[src/rtl/seq_shifter.sv]
// Multi-cycle shifter/rotator: SLL, ROL, SRL, SRA by up to STEP bits per cycle.
// Valid/ready request and response handshakes; one operation in flight at a time.
module seq_shifter #(
    parameter  int DATA_WIDTH = 32,
    parameter  int STEP       = 4,
    localparam int SHAMT_W    = $clog2(DATA_WIDTH)
) (
    input  logic                  clk,
    input  logic                  rst,
    input  logic                  in_valid,
    output logic                  in_ready,
    input  logic [DATA_WIDTH-1:0] A,
    input  logic [SHAMT_W-1:0]    B,
    input  logic [1:0]            Shiftop,
    output logic                  out_valid,
    input  logic                  out_ready,
    output logic [DATA_WIDTH-1:0] Result,
    output logic                  busy
);

    typedef enum logic [1:0] {
        IDLE = 2'd0,
        BUSY = 2'd1,
        DONE = 2'd2
    } state_e;

    localparam logic [1:0] OP_SLL = 2'b00;
    localparam logic [1:0] OP_ROL = 2'b01;
    localparam logic [1:0] OP_SRL = 2'b10;
    localparam logic [1:0] OP_SRA = 2'b11;

    // STEP may equal DATA_WIDTH, so compare in one extra bit
    localparam logic [SHAMT_W:0]   STEP_W = (SHAMT_W + 1)'(STEP);
    localparam logic [SHAMT_W:0]   DW_W   = (SHAMT_W + 1)'(DATA_WIDTH);
    localparam logic [SHAMT_W-1:0] STEP_K = STEP_W[SHAMT_W-1:0];

    state_e                  state_q, state_d;
    logic [DATA_WIDTH-1:0]   work_q, work_d;
    logic [SHAMT_W-1:0]      rem_q, rem_d;
    logic [1:0]              op_q, op_d;

    logic                    last_step;
    logic [SHAMT_W-1:0]      k;
    logic [DATA_WIDTH-1:0]   sll_w;
    logic [DATA_WIDTH-1:0]   srl_w;
    logic [DATA_WIDTH-1:0]   rol_w;
    logic signed [DATA_WIDTH-1:0] sra_w;
    logic [DATA_WIDTH-1:0]   step_res;

    assign last_step = ({1'b0, rem_q} <= STEP_W);
    assign k         = last_step ? rem_q : STEP_K;

    // Each op on its own net so SRA keeps signed semantics
    assign sll_w = work_q << k;
    assign srl_w = work_q >> k;
    assign sra_w = $signed(work_q) >>> k;
    assign rol_w = (work_q << k) | (work_q >> (DW_W - {1'b0, k}));

    always_comb begin
        step_res = work_q;
        unique case (op_q)
            OP_SLL:  step_res = sll_w;
            OP_ROL:  step_res = rol_w;
            OP_SRL:  step_res = srl_w;
            OP_SRA:  step_res = sra_w;
            default: step_res = work_q;
        endcase
    end

    always_comb begin
        state_d = state_q;
        work_d  = work_q;
        rem_d   = rem_q;
        op_d    = op_q;
        unique case (state_q)
            IDLE: begin
                if (in_valid) begin
                    work_d  = A;
                    rem_d   = B;
                    op_d    = Shiftop;
                    state_d = (B == '0) ? DONE : BUSY;
                end
            end
            BUSY: begin
                work_d = step_res;
                rem_d  = rem_q - k;
                if (last_step) begin
                    state_d = DONE;
                end
            end
            DONE: begin
                if (out_ready) begin
                    state_d = IDLE;
                end
            end
            default: state_d = IDLE;
        endcase
    end

    always_ff @(posedge clk or posedge rst) begin
        if (rst) begin
            state_q <= IDLE;
            work_q  <= '0;
            rem_q   <= '0;
            op_q    <= OP_SLL;
        end else begin
            state_q <= state_d;
            work_q  <= work_d;
            rem_q   <= rem_d;
            op_q    <= op_d;
        end
    end

    assign in_ready  = (state_q == IDLE);
    assign out_valid = (state_q == DONE);
    assign busy      = (state_q != IDLE);
    assign Result    = work_q;

    // A stalled response must not change until the consumer takes it
    a_done_hold: assert property (@(posedge clk) disable iff (rst)
        (state_q == DONE && !out_ready) |=> (state_q == DONE && $stable(work_q)));

    a_idle_hold: assert property (@(posedge clk) disable iff (rst)
        (state_q == IDLE && !in_valid) |=> (state_q == IDLE && $stable(work_q)));

    a_busy_rem: assert property (@(posedge clk) disable iff (rst)
        (state_q == BUSY) |-> (rem_q != '0));

endmodule

[config.mk]
export PLATFORM = ihp-sg13g2
export DESIGN_NAME = seq_shifter
export DESIGN_NICKNAME = d
export VERILOG_FILES = /design/src/rtl/seq_shifter.sv
export SDC_FILE = /design/constraint.sdc
export NUM_CORES = 1
export LEC_CHECK = 0
export BUFFER_PORTS_ARGS = -buffer_cell sg13g2_buf_2
export CAP_MARGIN = 40
export CORE_ASPECT_RATIO = 1.4
export CORE_MARGIN = 25
export CORE_UTILIZATION = 50
export CTS_BUF_LIST = sg13g2_buf_16
export CTS_CLUSTER_DIAMETER = 80
export DETAILED_ROUTE_END_ITERATION = 10
export HOLD_SLACK_MARGIN = 0.05
export PLACE_DENSITY = 0.71
export SKIP_CTS_REPAIR_TIMING = 1
export SYNTH_ARGS = -nofsm -noshare
export SYNTH_HDL_FRONTEND = slang
export SYNTH_SLANG_ARGS = --single-unit
[constraint.sdc]
create_clock -name clk -period 1.6 [get_ports clk]
set_input_delay 0 -clock clk [delete_from_list [all_inputs] [get_ports clk]]
set_output_delay 0 -clock clk [all_outputs]
set_load 0.01 [all_outputs]
==> key figures, run 1 <==
Setup path
  • Reg2Reg Depth: 7
  • Worst path bufs/invs: 2
  • Type of the worst setup path: reg2reg
  • Critical path required time: ~1.6 ns
  • Reg2reg start: rem_q[4]
  • CP endpoint kind: flop
  • Critical-path cell list: nor3_2, buf_1, buf_1, nand2_2, o21ai_1, a221oi_1, o21ai_1
  • Max FO, Critical Path: 8
  • Crit Reg-Reg Endpoint: Result[19]
  • Largest stage delay, worst path: between 0.2 and 0.25 ns
  • Critical path arrival: 1.50 ns
  • Crit path from: rem_q[4]
  • Crit-path leading delay family: simple AND/OR/NAND/NOR gates
  • Setup crit start kind: flop
  • FF-to-FF setup slack: ~0.14 ns
  • Slowest stage cell, crit path: dfrbpq_1

Routing
  • DR vias/cell: about 7.3
  • Pre-antenna DRT Iters: 5
  • Via count: roughly 6.0k
  • Final ANT Viol Nets: 0
  • DRC violations left: 0
  • Post-DR wirelength/cell: around 30 um
  • WL final: around 24000 um
  • Drt first-iter violations: about 500

Clock tree
  • CTS tree: built
  • Num Clock Sinks: about 40
  • Worst-Skew Late Latency: roughly 0.17 ns
  • Clock tree buffer depth: 2
  • Reg clk slew, reported paths: approximately 0.020 ns
  • CTS root buf: buf_16
  • CTS Buf Count: 9
  • Htree depth: 3

GRT
  • GRT Metal2 Usage: roughly a quarter
  • Vias in the first global route: around 5.6k
  • GRT busiest layer: Metal2
  • First-pass GRT wire length: ~38000 um
  • GR Util Metal4: less than 1%
  • Metal3 Use GR: between 10% and 20%
  • Antenna violations before repair: 0
  • Grt ovf: 0
  • Gr usage total: about a tenth
  • Largest net degree at the start of global routing: 9

Pwr
  • LEAKAGE: about 460 nW
  • Peak VDD IR: about 15 mV
  • PD cells: ~960 mW/mm^2

Finish
  • Layout Cell Area excl Fill: roughly 0.0098 sq mm
  • Commonest cells after routing, fill and taps aside: o21ai_1, buf_1, buf_2
  • Antenna cells: 0
  • Share of cells above drive strength 1: between 10% and 20%
  • Fin nets: roughly 860
  • Area Overhead vs Synth: 16.1%
  • Area of the multi-input gates: 0.00540 sq mm
  • Most common cell after layout, fill and taps aside: o21ai_1
  • FF/Latch Area: roughly 0.002 sq mm
  • Final core occ: approximately 59%
  • Fin cells: about 820
  • Filler instances: ~1000

Placed design
  • Placed Cells: 802
  • IO buf count: 77
  • Pre-CTS setup slack: approximately 0.17 ns
  • Placer Congestion: around 0.57
  • HPWL after DPL: around 19000 um
  • DP Area: about 0.0093 sq mm

Logic synthesis
  • Synth cell types: 34
  • Mapped cell area: around 0.0085 sq mm
  • Primary FF master, synth: dfrbpq_1
  • Compound-Gate Fraction of Synth Area: 31.3%
  • Net Count, Synth: roughly 740
  • Synthesized flop and latch total: 41
  • Simple-gate share of the synthesized area: approximately 27%
  • Avg Cell Area, Syn: around 12 sq um
  • Post-Synthesis Cells: between 600 and 700
  • Seq/Total Area, Yosys: between 20% and 30%
  • Xor and xnor area share after synthesis: 0.172%
  • Multiplexer share of the synthesized area: about 5.4%
  • Largest family of logic cells by synthesized area: compound AO/OA/AOI/OAI gates
  • Ys Warns: 1

STA
  • Worst-margin pin slew: about 0.37 ns
  • Final period utilization: about nine tenths
  • Rel. slew slack: between 80 and 90%
  • RSZ-0062 raised after global routing: no
  • Post-route setup slack: ~0.14 ns
  • Final setup vio count: 0
  • Max-fanout violation count: 0
  • Fmax: 684 MHz
  • TNS Setup: 0 ns
  • Fin crit period: about 1.5 ns
  • Slew Limit Fails: 0
  • Final Hold Violating Endpoints: 0
  • Clock Skew: roughly 0.0019 ns

Worst hold path
  • Min-delay src: B[0]
  • Hold Crit Class: in2reg
  • Hold Path Stages: 3
  • WHS Endpoint: rem_q[0]

Floorplanning
  • Overall die height: a little over 200 um
  • # Taps: 0
  • Row cnt: 40
  • Starting Density: about half
  • Die W: 160 um
  • # IOs: just under 80
  • Die area: around 0.033 sq mm
  • Core ar.: ~0.017 sq mm

Status
  • Status: finished clean

Job
  • Max_cap viols: 0
==> layout make-up <==
| class | instances | share of cell area [%] |
|---|---|---|
| clock buffers | 9 | 4.16 |
| inverters | 22 | 1.22 |
| repair buffers | 212 | 18.8 |
| multi-input cells | 532 | 55.0 |
| clock inverters | 7 | 0.388 |
| flip-flops and latches | 41 | 20.5 |
==> worst register-to-register path, delay by kind of cell, from the launching register on <==
family | cells | stage delay (ns)
AO/OA/AOI/OAI | 3 | 0.37
flip-flops | 1 | 0.24
AND/OR/NAND/NOR | 2 | 0.41
buffers and inverters | 2 | 0.31
==> worst max-delay path by stage <==
stage | endpoint | slack, ns | cells past startpoint
2_1_floorplan | Result[23] | 0.49 | 8
4_1_cts | Result[9] | 0.15 | 8
5_1_grt | Result[24] | 0.04 | 7
3_3_place_gp | Result[24] | 0.23 | 7
3_5_place_dp | Result[9] | 0.17 | 8
6_report | Result[19] | 0.14 | 7
==> power breakdown <==
part | switching, mW | internal [mW]
clock network | 0.365 | 0.829
registers | 0.561 | 2.13
logic | 3.33 | 2.16
==> cell usage after synthesis (all sizes together), types with 19 or more instances <==
master | count | area, sq um
o21ai | 108 | 980
buf | 97 | 927
a21oi | 90 | 822
nand3 | 85 | 771
nand2 | 46 | 341
dfrbpq | 41 | 2010
a21o | 25 | 318
a221oi | 25 | 363
nor2 | 24 | 178
inv | 22 | 120
and3 | 19 | 241
mux2 | 19 | 345
==> stage by stage <==
stage | total power, mW | hold slack, ns
detailed placement | 8.03 | 0.196
finish | 9.39 | 0.0538
global placement | 7.95 | 0.196
CTS | 9.28 | 0.00933
global route | 10.0 | 0.0521
floorplan | 6.36 | 0.131
==> metal layers <==
| layer | routed length, um | up-vias |
|---|---|---|
| Metal2 | 11600 | 2782 |
| Metal1 | - | 2811 |
| Metal3 | 10200 | 448 |
| Metal5 | 48 | - |
| Metal4 | 2510 | 6 |
==> sequential cells by signal, indices dropped and copies added, names as in the netlist <==
signal and count:
state_q 2, rem_q 5, Result 32, op_q 2
==> logic make-up after synthesis <==
group                  Yosys count
AO/OA/AOI/OAI                  263
AND/OR/NAND/NOR                246
buffers and inverters          119
flip-flops                      41
multiplexers                    22
XOR/XNOR                         1
Power figures use the tool's default switching activity.
==> run 2: changes to the inputs <==
Settings changed: SETUP_SLACK_MARGIN set to 0.15.
==> key figures, run 2 (synthesis gave the netlist of run 1 again) <==
Pwr
  • Peak VDD IR: 15.2 mV (+0.40%)
  • LEAKAGE: 461 nW (-0.60%)
  • Switch share: 45.2% (-0.23 points)
  • Net Switching: 4.28 mW (+0.49%)
  • Comb pwr share: 58.9% (+0.3 points)
  • Flop pwr share: 28.5% (-0.2 points)
  • P_int: 5.20 mW (+1.4%)
  • Pwr Total: 9.48 mW (+1.0%)
  • Power share of the clock group: 12.6% (about the same)
  • PD cells: 956 mW/mm^2 (about the same)

Setup path
  • Critical path arrival: 1.41 ns (-0.09 ns)
  • Setup crit start kind: flop
  • CP endpoint kind: flop
  • Max FO, Critical Path: 8 (unchanged)
  • FF-to-FF setup slack: 0.23 ns (+0.10 ns)
  • Crit path top cell by count: buf_1
  • Type of the worst setup path: reg2reg
  • Slowest stage cell, crit path: dfrbpq_1
  • Largest stage delay, worst path: 0.27 ns (+0.03 ns)
  • Critical path required time: 1.64 ns (about the same)
  • Critical-path cell list: buf_2, buf_1, buf_1, mux2_1, a221oi_1, a22oi_1

Finish
  • Share of cells above drive strength 1: 15.8% (+1.5 points)
  • Most common cell after layout, fill and taps aside: o21ai_1
  • Fin cells: 828 (+0.61%)
  • Commonest cells after routing, fill and taps aside: o21ai_1, buf_1, buf_2
  • Fin nets: 866 (+0.58%)
  • Max FFs per register: 32 (unchanged)
  • Antenna cells: 0 (unchanged)
  • Final core occ: 59.9% (+0.59 points)
  • Area Overhead vs Synth: 17.3%

Floorplanning
  • # Taps: 0 (unchanged)
  • Die area: 0.0326 sq mm (unchanged)
  • Overall die height: 204 um (unchanged)
  • # IOs: 78 (unchanged)
  • Starting Density: 51.1% (unchanged)
  • Die W: 160 um (unchanged)
  • Core ar.: 0.0165 sq mm (unchanged)
  • Row cnt: 40 (unchanged)

Placed design
  • Placed Cells: 802 (unchanged)
  • IO buf count: 77 (unchanged)
  • Placer Congestion: 0.567 (unchanged)
  • HPWL after DPL: 19300 um (unchanged)
  • Pre-CTS setup slack: 0.170 ns (unchanged)

STA
  • TNS Setup: 0 ns (unchanged)
  • Rel. slew slack: 85.1% (-0.11 points)
  • Worst-margin pin slew: 0.373 ns (+0.00271 ns)
  • Clock Skew: 0.00205 ns (+0.000152 ns)
  • Final setup vio count: 0 (unchanged)
  • Slew Limit Fails: 0 (unchanged)
  • Post-route setup slack: 0.235 ns (+0.0976 ns)
  • Fin crit period: 1.37 ns (-0.0976 ns)
  • RSZ-0062 raised after global routing: yes
  • Final period utilization: 85.3% (-6.1 points)
  • Max-fanout violation count: 0 (unchanged)
  • Final Hold Violating Endpoints: 0 (unchanged)
  • Fmax: 732 MHz (+7.1%)

Job
  • Max_cap viols: 0 (unchanged)

Routing
  • WL final: 24400 um (+0.23%)
  • Final ANT Viol Nets: 0 (unchanged)
  • DR vias/cell: 7.32 (-0.31%)
  • Drt first-iter violations: 466 (-6.2%)
  • DRC violations left: 0 (unchanged)
  • Pre-antenna DRT Iters: 4 (-1)
  • Post-DR wirelength/cell: 29.5 um (-0.38%)
  • Via count: 6065 (+0.30%)

GRT
  • First-pass GRT wire length: 37800 um (unchanged)
  • Metal3 Use GR: 14.3% (unchanged)
  • Antenna violations before repair: 0 (unchanged)
  • Largest net degree at the start of global routing: 9 (unchanged)
  • Grt ovf: 0 (unchanged)
  • Vias in the first global route: 5631 (unchanged)
  • GR Util Metal4: 0.732% (unchanged)
  • GRT Metal2 Usage: 26.1% (unchanged)
  • Gr usage total: 9.91% (unchanged)
  • GRT busiest layer: Metal2

Clock tree
  • CTS tree: built
  • CTS root buf: buf_16
  • Worst-Skew Late Latency: 0.17 ns (about the same)
  • Reg clk slew, reported paths: 0.02 ns (about the same)
  • CTS Buf Count: 9 (unchanged)
  • Clock tree buffer depth: 2 (unchanged)
  • Htree depth: 3 (unchanged)
  • Num Clock Sinks: 41 (unchanged)

Status
  • Status: finished clean

Worst hold path
  • Hold Crit Class: in2reg
==> run 2: per-layer routing <==
metal / vias up / wire, um / part of all wire [%]
Metal1: 2817 / - / -
Metal2: 2816 / 11800 / 48
Metal3: 426 / 10200 / 42
Metal4: 6 / 2400 / 9.8
Metal5: - / 37 / 0.15
==> run 2: area by class of cell <==
type / instances / area, sq um
fill: 980 / 6630
multi-input combinational: 532 / 5410
sequential: 41 / 2010
timing repair buffer: 217 / 1930
clock buffer: 9 / 408
inverter: 22 / 120
clock inverter: 7 / 38.1
==> run 2: power groups by stage <==
stage                     Combinational (mW)  Sequential, mW  Clock, mW
final                                   5.58            2.70       1.20
after global routing                    6.09            2.77       1.25
after CTS                               5.39            2.68       1.21
after detailed placement                5.35            2.69          0
after global placement                  5.28            2.67          0
after floorplan                         3.99            2.37          0
==> run 2: worst paths after layout <==
path                              end  cells after the start        from
max                        Result[27]                      6    rem_q[1]
min                          rem_q[0]                      3        B[0]
max reg2reg                Result[27]                      6    rem_q[1]
min reg2reg                Result[19]                      2  Result[19]
max in group asynchronous     op_q[0]                      4         rst
min in group asynchronous  state_q[1]                      2         rst
==> run 2: critical path, delay by kind of cell, from the launching register on <==
family / cells / cell delay [ns]
flip-flops: 1 / 0.27
buffers and inverters: 3 / 0.52
multiplexers: 1 / 0.19
AO/OA/AOI/OAI: 2 / 0.26
==> run 2: stage by stage <==
| step | hold slack [ns] | area (sq um) |
|---|---|---|
| 2_1_floorplan | 0.131 | 8450 |
| 3_3_place_gp | 0.196 | 9310 |
| 3_5_place_dp | 0.196 | 9310 |
| 4_1_cts | 0.00933 | 9750 |
| 5_1_grt | 0.0521 | 9910 |
| 6_report | 0.0547 | 9910 |
==> run 3: changes to the inputs <==
Clock period 1.6 ns to 1.7 ns, I/O delays scaled along.
==> key figures, run 3 (synthesis gave the netlist of run 1 again) <==
Setup path
  • Critical path arrival: 1.49 ns (+0.08 ns)
  • Max FO, Critical Path: 8 (unchanged)
  • Type of the worst setup path: reg2reg
  • Slowest stage cell, crit path: dfrbpq_1
  • FF-to-FF setup slack: 0.25 ns (about the same)
  • Setup crit start kind: flop
  • Critical-path cell list: or3_1, buf_1, buf_1, o21ai_1, a21oi_1, o21ai_1, o21ai_1
  • Crit path top cell by count: o21ai_1
  • CP endpoint kind: flop
  • Worst path bufs/invs: 2 (-1)
  • Critical path required time: 1.74 ns (+0.10 ns)
  • Largest stage delay, worst path: 0.23 ns (-0.04 ns)
  • Crit-path leading delay family: compound AO/OA/AOI/OAI gates

Clock tree
  • CTS Buf Count: 9 (unchanged)
  • Num Clock Sinks: 41 (unchanged)
  • CTS tree: built
  • Clock tree buffer depth: 2 (unchanged)
  • Reg clk slew, reported paths: 0.02 ns (about the same)
  • CTS root buf: buf_16
  • Worst-Skew Late Latency: 0.17 ns (about the same)
  • Htree depth: 3 (unchanged)

Finish
  • Area Overhead vs Synth: 14.9%
  • Final core occ: 58.7% (-1.2 points)
  • Commonest cells after routing, fill and taps aside: buf_1, o21ai_1, buf_2
  • Share of cells above drive strength 1: 13.1% (-2.7 points)
  • Fin nets: 860 (-0.69%)
  • Most common cell after layout, fill and taps aside: buf_1
  • Max FFs per register: 32 (unchanged)
  • Antenna cells: 0 (unchanged)
  • Layout Cell Area excl Fill: 0.00971 sq mm (-2.0%)

Pwr
  • Comb pwr share: 58.1% (-0.8 points)
  • Power share of the clock group: 13.0% (+0.4 points)
  • Net Switching: 3.95 mW (-7.7%)
  • Switch share: 45.7% (+0.50 points)
  • Peak VDD IR: 10.6 mV (-30%)
  • PD cells: 891 mW/mm^2 (-6.8%)
  • P_int: 4.70 mW (-9.6%)
  • LEAKAGE: 461 nW (-0.13%)
  • Pwr Total: 8.65 mW (-8.7%)
  • Flop pwr share: 29.0% (+0.5 points)

Routing
  • DRC violations left: 0 (unchanged)
  • Via count: 5912 (-2.5%)
  • Drt first-iter violations: 512 (+9.9%)
  • Metal2 wire length: 11400 um (-3.4%)
  • Metal4 wire length: 2160 um (-10%)
  • Final ANT Viol Nets: 0 (unchanged)
  • WL final: 23600 um (-3.2%)
  • DR vias/cell: 7.19 (-1.8%)
  • Pre-antenna DRT Iters: 5 (+1)
  • Metal3 Wirelength: 10000 um (-1.7%)
  • Post-DR wirelength/cell: 28.7 um (-2.5%)

Floorplanning
  • Starting Density: 51.1% (unchanged)
  • # Taps: 0 (unchanged)
  • Core ar.: 0.0165 sq mm (unchanged)
  • Die W: 160 um (unchanged)
  • Die area: 0.0326 sq mm (unchanged)
  • Overall die height: 204 um (unchanged)
  • Row cnt: 40 (unchanged)
  • # IOs: 78 (unchanged)

Placed design
  • Placer Congestion: 0.526 (-7.3%)
  • IO buf count: 77 (unchanged)
  • DP Area: 0.00919 sq mm (-1.2%)
  • HPWL after DPL: 18800 um (-2.4%)

GRT
  • Grt ovf: 0 (unchanged)
  • First-pass GRT wire length: 37100 um (-1.8%)
  • Antenna violations before repair: 0 (unchanged)
  • Vias in the first global route: 5636 (+0.089%)
  • Gr usage total: 9.67% (-0.23 points)
  • Largest net degree at the start of global routing: 9 (unchanged)

STA
  • Slew Limit Fails: 0 (unchanged)
  • Fin crit period: 1.45 ns (+0.0866 ns)
  • Final Hold Violating Endpoints: 0 (unchanged)
  • RSZ-0062 raised after global routing: no
  • Final period utilization: 85.4% (about the same)
  • Final setup vio count: 0 (unchanged)
  • Rel. slew slack: 81.3% (-3.8 points)
  • Fmax: 689 MHz (-6.0%)
  • Clock Skew: 0.00396 ns (+0.00191 ns)
  • Worst-margin pin slew: 0.468 ns (+0.0952 ns)
  • Max-fanout violation count: 0 (unchanged)
  • TNS Setup: 0 ns (unchanged)

Status
  • Status: finished clean

Job
  • Max_cap viols: 0 (unchanged)

Worst hold path
  • Hold Crit Class: in2reg
==> run 3: worst reg2reg max path, delay by kind of cell (launching register included) <==
family	cells	stage delay [ns]
buffers and inverters	2	0.32
DFF	1	0.23
and+or+nand+nor	1	0.19
AOI/OAI and AO/OA	4	0.59
==> run 3: final timing paths <==
| kind | cells after the start | startpoint | to |
|---|---|---|---|
| worst min-delay path | 3 | A[24] | Result[24] |
| max in group asynchronous | 4 | rst | Result[23] |
| worst max register to register | 7 | rem_q[4] | Result[3] |
| worst min register to register | 2 | Result[20] | Result[20] |
| min in group asynchronous | 2 | rst | state_q[0] |
| worst max-delay path | 7 | rem_q[4] | Result[3] |
==> run 3: layout make-up <==
cell class	instances	area [sq um]
multi-input combinational	532	5400
timing repair buffer	211	1740
fill	1014	6830
clock buffer	9	408
sequential	41	2010
clock inverter	7	38.1
inverter	22	120
==> run 3: power groups by stage <==
| stage | registers [mW] | logic [mW] | clock network, mW |
|---|---|---|---|
| final | 2.51 | 5.03 | 1.12 |
| after global routing | 2.57 | 5.52 | 1.17 |
| after CTS | 2.50 | 4.94 | 1.14 |
| after detailed placement | 2.50 | 4.91 | 0 |
| after global placement | 2.48 | 4.85 | 0 |
| after floorplan | 2.23 | 3.76 | 0 |
==> run 3: metal layers <==
metal | vias to the layer above | global-route usage, % | part of all wire, %
Metal1 | 2811 | - | -
Metal2 | 2712 | 25.5 | 48
Metal3 | 381 | 14.1 | 42
Metal4 | 8 | 0.594 | 9.1
Metal5 | - | 0 | 0.28
==> run 3: per-stage QoR <==
stage          worst slack, ns  std cells  hold WS [ns]
2_1_floorplan            0.588        692         0.131
5_1_grt                  0.158        822        0.0561
4_1_cts                  0.265        817        0.0205
3_3_place_gp             0.337        801         0.196
3_5_place_dp             0.271        801         0.198
6_report                 0.248        822        0.0470
